**config.mk**
```make
export PLATFORM = ihp-sg13g2
export DESIGN_NAME = latch_window_bank
export DESIGN_NICKNAME = d
export VERILOG_FILES = /design/src/rtl/latch_window_pkg.sv /design/src/rtl/latch_window_chan.sv /design/src/rtl/latch_window_bank.sv
export SDC_FILE = /design/constraint.sdc
export NUM_CORES = 1
export LEC_CHECK = 0
export ABC_CLOCK_PERIOD_IN_PS = 3100
export BUFFER_PORTS_ARGS = -buffer_cell sg13g2_buf_1
export CAP_MARGIN = 15
export CORE_MARGIN = 30
export CORE_UTILIZATION = 58
export CTS_BUF_LIST = sg13g2_buf_4 sg13g2_buf_8
export CTS_CLUSTER_SIZE = 6
export DETAILED_ROUTE_END_ITERATION = 10
export PLACE_DENSITY = 0.83
export SYNTH_ARGS = -nofsm -noshare
export SYNTH_HDL_FRONTEND = slang
export SYNTH_SLANG_ARGS = --single-unit
```
**constraint.sdc**
```tcl
create_clock -name clk -period 3.1 [get_ports clk]
set_input_delay 0.155 -clock clk [delete_from_list [all_inputs] [get_ports clk]]
set_output_delay 0.155 -clock clk [all_outputs]
set_load 0.01 [all_outputs]
```
**src/rtl/latch_window_pkg.sv**
```systemverilog
// Shared types and helpers for the windowed latch bank: the per-channel state
// encoding and a saturating increment used by the change counters.
package latch_window_pkg;

    typedef enum logic {
        HOLD = 1'b0,
        OPEN = 1'b1
    } win_state_t;

    // Increment value, sticking at the all-ones pattern of a width-bit field.
    function automatic logic [31:0] sat_inc(input logic [31:0] value, input int width);
        logic [31:0] max_val;
        max_val = (width >= 32) ? 32'hFFFF_FFFF : ((32'd1 << width) - 32'd1);
        return (value >= max_val) ? max_val : value + 32'd1;
    endfunction

endpackage

```
**src/rtl/latch_window_chan.sv**
```systemverilog
// One windowed holding register: captures d for a programmable number of
// clock edges after a start pulse, then holds, counting in-window changes.
module latch_window_chan
    import latch_window_pkg::*;
#(
    parameter int WIDTH = 8,
    parameter int WIN_W = 8
) (
    input  logic             clk,
    input  logic             rst,
    input  logic             start,
    input  logic [WIN_W-1:0] win_len,
    input  logic             transparent,
    input  logic [WIDTH-1:0] d,
    output logic [WIDTH-1:0] q,
    output logic             open,
    output logic             done,
    output logic [WIN_W-1:0] changes
);

    win_state_t       state;
    logic [WIN_W-1:0] cnt;
    logic [WIN_W-1:0] eff_len;
    logic             differs;

    // A zero-length request still captures once.
    always_comb begin
        eff_len = (win_len == '0) ? WIN_W'(1) : win_len;
        differs = (d != q);
    end

    // cnt holds the capture edges still owed after the current one.
    always_ff @(posedge clk or posedge rst) begin
        if (rst) begin
            state   <= HOLD;
            cnt     <= '0;
            q       <= '0;
            open    <= 1'b0;
            done    <= 1'b0;
            changes <= '0;
        end else if (start) begin
            q       <= d;
            cnt     <= eff_len - WIN_W'(1);
            changes <= differs ? WIN_W'(1) : '0;
            if (eff_len > WIN_W'(1)) begin
                state <= OPEN;
                open  <= 1'b1;
                done  <= 1'b0;
            end else begin
                state <= HOLD;
                open  <= 1'b0;
                done  <= 1'b1;
            end
        end else begin
            case (state)
                OPEN: begin
                    q   <= d;
                    cnt <= cnt - WIN_W'(1);
                    if (differs) begin
                        changes <= WIN_W'(sat_inc(32'(changes), WIN_W));
                    end
                    if (cnt == WIN_W'(1)) begin
                        state <= HOLD;
                        open  <= 1'b0;
                        done  <= 1'b1;
                    end else begin
                        done  <= 1'b0;
                    end
                end
                default: begin
                    done <= 1'b0;
                    open <= 1'b0;
                    // The override refreshes q but never touches the window bookkeeping.
                    if (transparent) begin
                        q <= d;
                    end
                end
            endcase
        end
    end

endmodule

```
**src/rtl/latch_window_bank.sv**
```systemverilog
// Bank of independent windowed holding registers; slices the packed data
// buses per channel and broadcasts the shared window length and override.
module latch_window_bank
    import latch_window_pkg::*;
#(
    parameter int WIDTH    = 8,
    parameter int CHANNELS = 4,
    parameter int WIN_W    = 8
) (
    input  logic                      clk,
    input  logic                      rst,
    input  logic [CHANNELS-1:0]       start,
    input  logic [WIN_W-1:0]          win_len,
    input  logic                      transparent,
    input  logic [CHANNELS*WIDTH-1:0] d,
    output logic [CHANNELS*WIDTH-1:0] q,
    output logic [CHANNELS-1:0]       open,
    output logic [CHANNELS-1:0]       done,
    output logic [CHANNELS*WIN_W-1:0] changes
);

    for (genvar i = 0; i < CHANNELS; i++) begin : g_chan
        latch_window_chan #(
            .WIDTH (WIDTH),
            .WIN_W (WIN_W)
        ) u_chan (
            .clk         (clk),
            .rst         (rst),
            .start       (start[i]),
            .win_len     (win_len),
            .transparent (transparent),
            .d           (d[i*WIDTH +: WIDTH]),
            .q           (q[i*WIDTH +: WIDTH]),
            .open        (open[i]),
            .done        (done[i]),
            .changes     (changes[i*WIN_W +: WIN_W])
        );
    end

endmodule

```
Yosys cells after proc, flatten, opt, wreduce, memory -nomap -nowiden
Index checks and enable logic that the tools add are counted.
{"block": "classes", "n_addsub": 9, "order_cmp": 5, "eq_ne": 12, "n_mux": 79, "reduce_logical": 17}
{"operator": "$mux 8", "n": 37}
{"operator": "$mux 1", "n": 42}
{"operator": "$sub 8x1->8 const B", "n": 5}
{"operator": "$add 8x1->8 const B", "n": 4}
{"operator": "$eq 8x1->1 const B", "n": 4}
{"operator": "$ge 8x8->1 const B", "n": 4}
{"operator": "$ne 8x8->1", "n": 4}
{"operator": "$reduce_bool 2->1", "n": 8}
{"operator": "$ne 3x3->1 const B", "n": 4}
{"operator": "$reduce_bool 3->1", "n": 4}
{"operator": "$gt 8x1->1 const B", "n": 1}
{"operator": "$logic_not 8->1", "n": 1}
{"operator": "$reduce_and 2->1", "n": 4}
{"block": "totals", "reg_bits": 108, "inputBits": 47, "out_inout_bits": 72, "word_cells": 146}

Longest topological paths before layout
Gate-level depths: netlist (run 1).
{"block": "depth", "ltp_word": 5, "depth_mapped": 6}

Modules after synthesis
Synthesis (run 1) repeated with hierarchy kept, for this count alone.
{"block": "hier_totals", "cells_unflattened": 676, "area_unflattened_um2": 11677.3}
{"mod": "latch_window_chan", "instances": 4, "cells_each": 169, "area_each_um2": 2919.3, "seq_area_each_um2": 1322.7}

Worst setup path before layout (run 1)
No wires, ideal clock.
{"block": "synth_path", "kind": "flip-flop to flip-flop", "start": "register g_chan[0].u_chan.changes[0]", "end": "register g_chan[0].u_chan.changes[0]", "arrival_ns": 0.843, "required_ns": 2.962, "path_slack_ns": 2.119, "stages_incl_launch_ff": 6, "cell_sequence": "dfrbpq_1 nand4_1 or3_1 buf_2 nor2b_1 a221oi_1"}
{"block": "synth_via", "elab_chain_cells": 5, "elab_cells_between_ends": 6, "cone_classes": "add/sub (1); order compare (1); mux (4)"}
{"item": "from (decl)", "line_no": "latch_window_chan.sv:18", "rtl": "output logic [WIN_W-1:0] changes"}
{"item": "from (signal assigned)", "line_no": "latch_window_chan.sv:44", "rtl": "changes <= differs ? WIN_W'(1) : '0;"}
{"item": "from (signal assigned)", "line_no": "latch_window_chan.sv:60", "rtl": "changes <= WIN_W'(sat_inc(32'(changes), WIN_W));"}
{"item": "$add 8x1->8 / $ge 8x8->1 (equally long branches)", "line_no": "latch_window_pkg.sv:14", "rtl": "return (value >= max_val) ? max_val : value + 32'd1;"}
{"item": "$mux 8 *", "line_no": "latch_window_pkg.sv:14"}
{"item": "$mux 8 *", "line_no": "latch_window_chan.sv:59", "rtl": "if (differs) begin"}
{"item": "$mux 8 *", "line_no": "latch_window_chan.sv:55", "rtl": "case (state)"}
{"item": "$mux 8 *", "line_no": "latch_window_chan.sv:41", "rtl": "end else if (start) begin"}
Mark *: on every way between the ends. The rest lies on a longest branch, timed or not. The select of a mux whose other input is x is not followed.
A chain may end at the register's enable or synchronous reset.

Final worst setup path (run 1)
{"block": "layout_path", "start": "register g_chan[3].u_chan.state", "end": "register g_chan[3].u_chan.q[7]"}
{"block": "layout_via", "elab_chain_cells": 2, "elab_cells_between_ends": 3, "cone_classes": "mux (2); reduce/logical (1)"}
{"item": "from (decl)", "line_no": "latch_window_chan.sv:21", "rtl": "win_state_t state;"}
{"item": "from (signal assigned)", "line_no": "latch_window_chan.sv:35", "rtl": "state <= HOLD;"}
{"item": "from (signal assigned)", "line_no": "latch_window_chan.sv:46", "rtl": "state <= OPEN;"}
{"item": "from (signal assigned)", "line_no": "latch_window_chan.sv:50", "rtl": "state <= HOLD;"}
{"item": "$mux 8", "line_no": "latch_window_chan.sv:55"}
{"item": "$mux 8", "line_no": "latch_window_chan.sv:41"}
{"item": "to (signal assigned)", "line_no": "latch_window_chan.sv:37", "rtl": "q <= '0;"}
{"item": "to (signal assigned)", "line_no": "latch_window_chan.sv:42", "rtl": "q <= d;"}
{"item": "to (signal assigned)", "line_no": "latch_window_chan.sv:57", "rtl": "q <= d;"}
{"item": "to (decl)", "line_no": "latch_window_chan.sv:15", "rtl": "output logic [WIDTH-1:0] q,"}
Several ways; a longest one is shown, not always the timed one.

==> metrics.txt, run 1 <==
setup bufs post-CTS 0; TritonCTS clock tree done; Cell Pwr Density 259 nW/um2; Area contributors post-synth dfrbpq_1 (49%), mux2_1 (10%), xnor2_1 (7.2%), o21ai_1 (3.4%), a221oi_1 (2.9%); Die W 197 um; Metal4 Wirelength 644 um; vias in the first global route 4883; Total Routing Usage GR under 10%; r2r endpoint g_chan[3].u_chan.q[7]; area share of the largest cell type after synthesis 48.5%; DR iter-0 viols 266; RR Startpoint g_chan[3].u_chan.state; Worst-path clk slew 0.04 ns; Slew @ Worst Pin 0.750 ns; Routed Metal3 length 10300 um; Syn Area/Cell 17.8 um2; Skew-Pair Late Insertion Delay 0.35 ns; total gr overflow 0; WHS Endpoint g_chan[2].u_chan.q[1]; Reg2Reg Depth 5; YS warnings 1; NetSw 610 uW; Boundary Pins 119; Layout Utilization about two thirds; class of the most critical setup path flip-flop to flip-flop; clk buf depth 2; hold depth 2; Metal2 WL between 10000 and 15000 um; peak supply drop 0.00325 V; P&R area growth vs syn 12.7%; failing checks max-fanout violations; CTS Buf Count 17; fmax 795 MHz; critical path, cell by cell buf_1, inv_1, nand2_1, nor2_1, mux2_1; Post-Syn Instances 611; Worst Path Max Fanout 8; Internal Power 2.58 mW; status finished with violations; Seq cells post-synth between 100 and 150; CTS root buffer buf_4; Final Power between 3 and 4 mW; Hold Startpoint d[17]; Slew headroom 70.1%; tapcell count 0; Clock Sinks 108; Setup crit start kind flip-flop; core area 18600 um2; post-synthesis sequential area ratio about half; Yosys top cell by area dfrbpq_1; RSZ-0062 raised after global routing no; top layer in use Metal5; CP Capture Type flip-flop; CTS H-tree lvls 4; max-cap check violation count 0; Port Buffers 118; post-synth cell types 34; CP max-delay cell nor2_1; DRC viols 0; Period Utilization, post-route 40.6%; CP max stage delay between 0.3 and 0.4 ns; Hold Crit Class input port to flip-flop; nets 802; ratio of cells with drive above 1 in the final layout 3.96%; max-fanout violation count 1; DR vias/cell 6.57; initial antenna violation count 0; die height ~200 um; r2r setup slk 1.84 ns; final setup violation count 0; drt total wl 22200 um; Storage cell area 5290 um2; routed len/inst 29.3 um; Lkg Pwr between 400 and 500 nW; Total Die Area slightly below 40000 um2; Mapped Area around 11000 um2; fillers 880; Final min period 1.26 ns; First-pass DRT Iterations 4; Fin. Hold Viols 0; first-pass GRT wire length about 33000 um; footprint of the multi-input gates 4940 um2; vias 4974; Req. time, crit path 3.33 ns; Slew Viols, Final 0; Initial Util between 50% and 60%; clock power share between 20% and 30%; Comb pwr share a little under an eighth; Clock Skew 0.00387 ns; Syn Nets roughly 660; HPWL after DPL 17300 um; Setup TNS Final 0 ns; switching share of power a little under a fifth; FP Rows 36; WP data arrival around 1.5 ns; Reg power frac 65.3%; largest net degree at the start of global routing 17; RD Place Congestion 0.575; Routed Antenna Nets 0; Antenna Cells 0
[cell usage after synthesis (all sizes together)]
library cell and number:
buf 47, a21o 12, nand2 34, a221oi 22, or4 1, o21ai 41, nor2b 17, or2 5
a21oi 23, mux2 61, inv 42, and3 3, nand2b 11, nor4 12, nand3 16, nand3b 4
a22oi 1, nand4 18, nor2 25, xnor2 54, and4 13, or3 4, xor2 5, nor3 25
dfrbpq 108, and2 7
[through the flow]
step                cell area, um2  hold slack [ns]  std cells  setup WS (ns)
floorplan                    10900            0.265        611          0.882
global placement             11600            0.285        718           1.76
detailed placement           11600            0.291        718           1.70
CTS                          12000          0.00164        740           1.83
global route                 12300         0.000630        757           1.72
finish                       12300           0.0250        757           1.84
[critical path, delay by kind of cell (launching register included)]
family / cells / cell delay, ns
buffers and inverters: 2 / 0.24
flip-flops: 1 / 0.20
multiplexers: 1 / 0.25
AND/OR/NAND/NOR: 2 / 0.45
[metal layers]
metal / up-vias / GRT usage, %
Metal5: - / 0
Metal4: 3 / 0.182
Metal3: 135 / 11.9
Metal2: 2332 / 18.3
Metal1: 2504 / -
[cell usage in the layout (no fill, tap or decap), drive strengths merged, types with 13 or more instances in the layout]
cell type      n
dlygate4sd3   18
nor2b         17
xnor2         54
buf          171
a221oi        22
and4          13
mux2          61
dfrbpq       108
o21ai         41
nand2         34
nor2          25
inv           46
nand4         18
a21oi         23
nor3          25
nand3         16
[timing repair]
action | CTS | global route
endpoints found under the hold margin | 1 | 17
resized for setup | 0 | 0
hold buffers | 1 | 17
[cell families (layout without fill, tap and decap cells)]
logic type                count (synthesis)  after routing  synth area share [%]
AOI/OAI and AO/OA                        99             99                  9.90
DFF                                     108            108                  48.5
muxes                                    61             61                  10.2
and+or+nand+nor                         195            195                  17.4
buffers and inverters                    89            235                  6.16
xor gates and xnor gates                 59             59                  7.85
[layout make-up]
class | instances | share of cell area (%)
Clock inverter | 4 | 0.177
Sequential cell | 108 | 43.1
Multi-Input combinational cell | 414 | 40.2
Timing Repair Buffer | 172 | 11.5
Inverter | 42 | 1.86
Clock buffer | 17 | 3.19
[registers in the layout, summed over array words and instances (netlist names)]
register               flops
g_chan.u_chan.done         4
g_chan.u_chan.changes     32
g_chan.u_chan.open         4
g_chan.u_chan.q           32
g_chan.u_chan.state        4
g_chan.u_chan.cnt         32
[power groups by stage]
stage               registers [mW]  logic, mW  clock network (mW)
global route                  2.09      0.417               0.788
global placement              2.09      0.348                   0
finish                        2.08      0.378               0.729
CTS                           2.08      0.366               0.741
floorplan                     2.10      0.259                   0
detailed placement            2.10      0.363                   0
[worst max-delay path by stage]
stage	from	to	slack, ns	depth (start not counted)
detailed placement	rst	g_chan[3].u_chan.changes[4]	1.70	6
CTS	g_chan[3].u_chan.state	g_chan[3].u_chan.q[7]	1.83	5
global route	g_chan[3].u_chan.state	g_chan[3].u_chan.q[7]	1.72	5
global placement	rst	g_chan[3].u_chan.changes[4]	1.76	6
finish	g_chan[3].u_chan.state	g_chan[3].u_chan.q[7]	1.84	5
floorplan	rst	g_chan[0].u_chan.changes[0]	0.88	1
Note: power is estimated with default switching activity, not from simulation.
==> run 2: changes to the inputs <==
Settings changed: ABC_AREA from default to 1, ABC_CLOCK_PERIOD_IN_PS 3100 to 1000, CORE_UTILIZATION 58 to 52, PLACE_DENSITY 0.83 to 0.79.
Clock period 3.1 ns to 1 ns, I/O delays scaled along.
==> metrics.txt, run 2 <==
Slew @ Worst Pin about 0.31 ns; max-cap check violation count 0; nets a little over 1000; ratio of cells with drive above 1 in the final layout 12.4%; Lkg Pwr 532 nW; First-pass DRT Iterations 4; Reg power frac roughly 64%; max-fanout violation count 1; Worst-path clk slew 0.03 ns; DR vias/cell 5.50; Finished Cell Area 13300 um2; Setup TNS Final -0.00153 ns; Hold Crit Class input port to flip-flop; Port Buffers 118; RD Place Congestion between 0.5 and 0.6; failing checks max-fanout violations, negative setup slack; most frequent cells in the layout buf_1 (237), nand2_1 (130), dfrbpq_1 (97), inv_1 (71), nor2_1 (57); Metal2 WL 11500 um; FP Rows 38; NetSw 1.94 mW; Routed Antenna Nets 0; post-synthesis sequential area ratio 48.8%; die height 204 um; CTS H-tree lvls 4; Cell Pwr Density 752 nW/um2; routed len/inst 22.9 um; tapcell count 0; Clock Sinks 108; post-synth cell types 25; DRC viols 0; drt total wl 22200 um; most used cell, CP nand2_2; TritonCTS clock tree done; core area 20700 um2; HPWL after DPL 17700 um; CP delay by family, top simple AND/OR/NAND/NOR gates; Syn Area/Cell 15.0 um2; Layout Utilization 64.1%; Syn Nets 769; Final WS setup -0.00153 ns; class of the most critical setup path flip-flop to flip-flop; fillers 1085; vias approximately 5300; vias in the first global route 5457; clock power share 22.6%; Mapped Area between 10000 and 15000 um2; r2r setup slk -0.002 ns; Area after DPL between 10000 and 15000 um2; Req. time, crit path around 1.1 ns; Final min period 1.00 ns; initial antenna violation count 0; Skew-Pair Late Insertion Delay 0.23 ns; Comb pwr share 13.5%; peak supply drop 0.0144 V; Slew headroom a little under 90%; Period Utilization, post-route 100%; CTS Buf Count 17; Total Die Area 41800 um2; Worst Path Max Fanout 5; Synth top cells by count nand2_1 (162), dfrbpq_1 (108), nor2_1 (70); total gr overflow 0; RSZ-0062 raised after global routing yes; Boundary Pins 119; CP Capture Type flip-flop; Final Power 9.98 mW; CP bufs+invs 1; Metal4 Wirelength 636 um; Total Routing Usage GR 6.92%; biggest regs g_chan.u_chan.changes: 32 flops, g_chan.u_chan.cnt: 32 flops, g_chan.u_chan.q: 32 flops; Setup crit start kind flip-flop; Die W just over 200 um; pre-CTS setup slack -0.0376 ns; most numerous cell in the Yosys netlist nand2_1; WP data arrival 1.10 ns; first-pass GRT wire length between 30000 and 40000 um; fmax 998 MHz; Area contributors post-synth dfrbpq_1 (49%), nand2_1 (11%), xnor2_1 (6.8%), mux2_1 (5.4%), nor2_1 (4.7%); CP max-delay cell dfrbpq_2; area share of the largest cell type after synthesis approximately 50%; Yosys top cell by area dfrbpq_1; final setup violation count 1; Clock Skew 0.00917 ns; DR iter-0 viols 224; CTS root buffer buf_8; clk buf depth 2; critical path, cell by cell xnor2_1, nand2_1, nor2_2, nand2_2, nand2_2, buf_2, nand2_2, o21ai_1; Slew Viols, Final 0; status finished with violations; Routed Metal3 length 10100 um; switching share of power between 15 and 20%; Most used DFF post-synth dfrbpq_1; Antenna Cells 0; YS warnings 1; largest net degree at the start of global routing 17; Fin. Hold Viols 0; Internal Power 8.04 mW; Post-Syn Instances 722; leading cell type in the layout, fill and taps excluded buf_1; Seq cells post-synth 108; P&R area growth vs syn 22.4%; CP max stage delay 0.19 ns; Initial Util 52.4%
run 2: cell types whose count changed in the layout (fill, tap and decap cells not counted), moves of 13 or more:
| cell | delta |
|---|---|
| nand2_1 | +98 |
| mux2_1 | -28 |
| dlygate4sd3_1 | -18 |
| nand3_1 | +27 |
| nor2_1 | +32 |
| buf_1 | +83 |
| nand2_2 | +34 |
| a221oi_1 | -21 |
| a22oi_1 | +14 |
| buf_2 | +23 |
| inv_1 | +25 |
| and4_1 | -13 |
| nor2b_1 | -13 |
| nor2_2 | +18 |
run 2: metal layers:
| metal | vias to the layer above | track usage [%] | part of all wire [%] |
|---|---|---|---|
| Metal3 | 106 | 11.6 | 46 |
| Metal4 | 0 | 0.0526 | 2.9 |
| Metal1 | 2926 | - | - |
| Metal5 | - | 0 | 0 |
| Metal2 | 2310 | 16.5 | 52 |
run 2: worst register-to-register path, stage by stage, from the launching register on:
cell	delay, ns
dfrbpq_2	0.19
xnor2_1	0.09
nand2_1	0.09
nor2_2	0.06
nand2_2	0.08
nand2_2	0.06
buf_2	0.09
nand2_2	0.09
o21ai_1	0.11
run 2: timing repair:
item                                    CTS  global route
setup buffers                             2            15
endpoints found under the setup margin   18            52
hold buffers                              0             0
resized for setup                         6            67
gates cloned                              0             0
pin swaps                                 3            24
run 2: worst paths after layout:
kind	startpoint	endpoint	depth (start not counted)
max	g_chan[2].u_chan.q[6]	g_chan[2].u_chan.changes[2]	8
min	d[0]	g_chan[0].u_chan.q[0]	2
max reg2reg	g_chan[2].u_chan.q[6]	g_chan[2].u_chan.changes[2]	8
min reg2reg	g_chan[2].u_chan.open	g_chan[2].u_chan.open	2
max in group asynchronous	rst	g_chan[0].u_chan.changes[4]	4
min in group asynchronous	rst	g_chan[1].u_chan.q[1]	2
run 2: through the flow:
| step | hold WS, ns | instances |
|---|---|---|
| 6_report | 0.0304 | 972 |
| 3_5_place_dp | 0.267 | 934 |
| 5_1_grt | 0.00552 | 972 |
| 4_1_cts | 0.0123 | 957 |
| 2_1_floorplan | 0.179 | 722 |
| 3_3_place_gp | 0.260 | 934 |
run 2: area by class of cell:
type,count,area [um2],area share [%]
inverter,68,376,2.83
clock inverter,4,21.8,0.164
multi-input combinational,511,5160,38.9
sequential,108,5310,40.0
clock buffer,17,401,3.02
timing repair buffer,264,2000,15.0
run 2: power by group through the flow:
stage / Clock (mW) / Sequential [mW] / Combinational (mW)
2_1_floorplan: 0 / 6.41 / 0.775
3_3_place_gp: 0 / 6.40 / 1.24
3_5_place_dp: 0 / 6.40 / 1.27
4_1_cts: 2.32 / 6.36 / 1.29
5_1_grt: 2.45 / 6.40 / 1.51
6_report: 2.25 / 6.38 / 1.35
run 2: kinds of logic after synthesis:
family | count (synthesis) | share of synthesized area [%]
muxes | 32 | 5.36
xor gates and xnor gates | 54 | 7.23
buffers and inverters | 103 | 5.86
and+or+nand+nor | 344 | 25.5
DFF | 108 | 48.8
AOI/OAI and AO/OA | 81 | 7.18
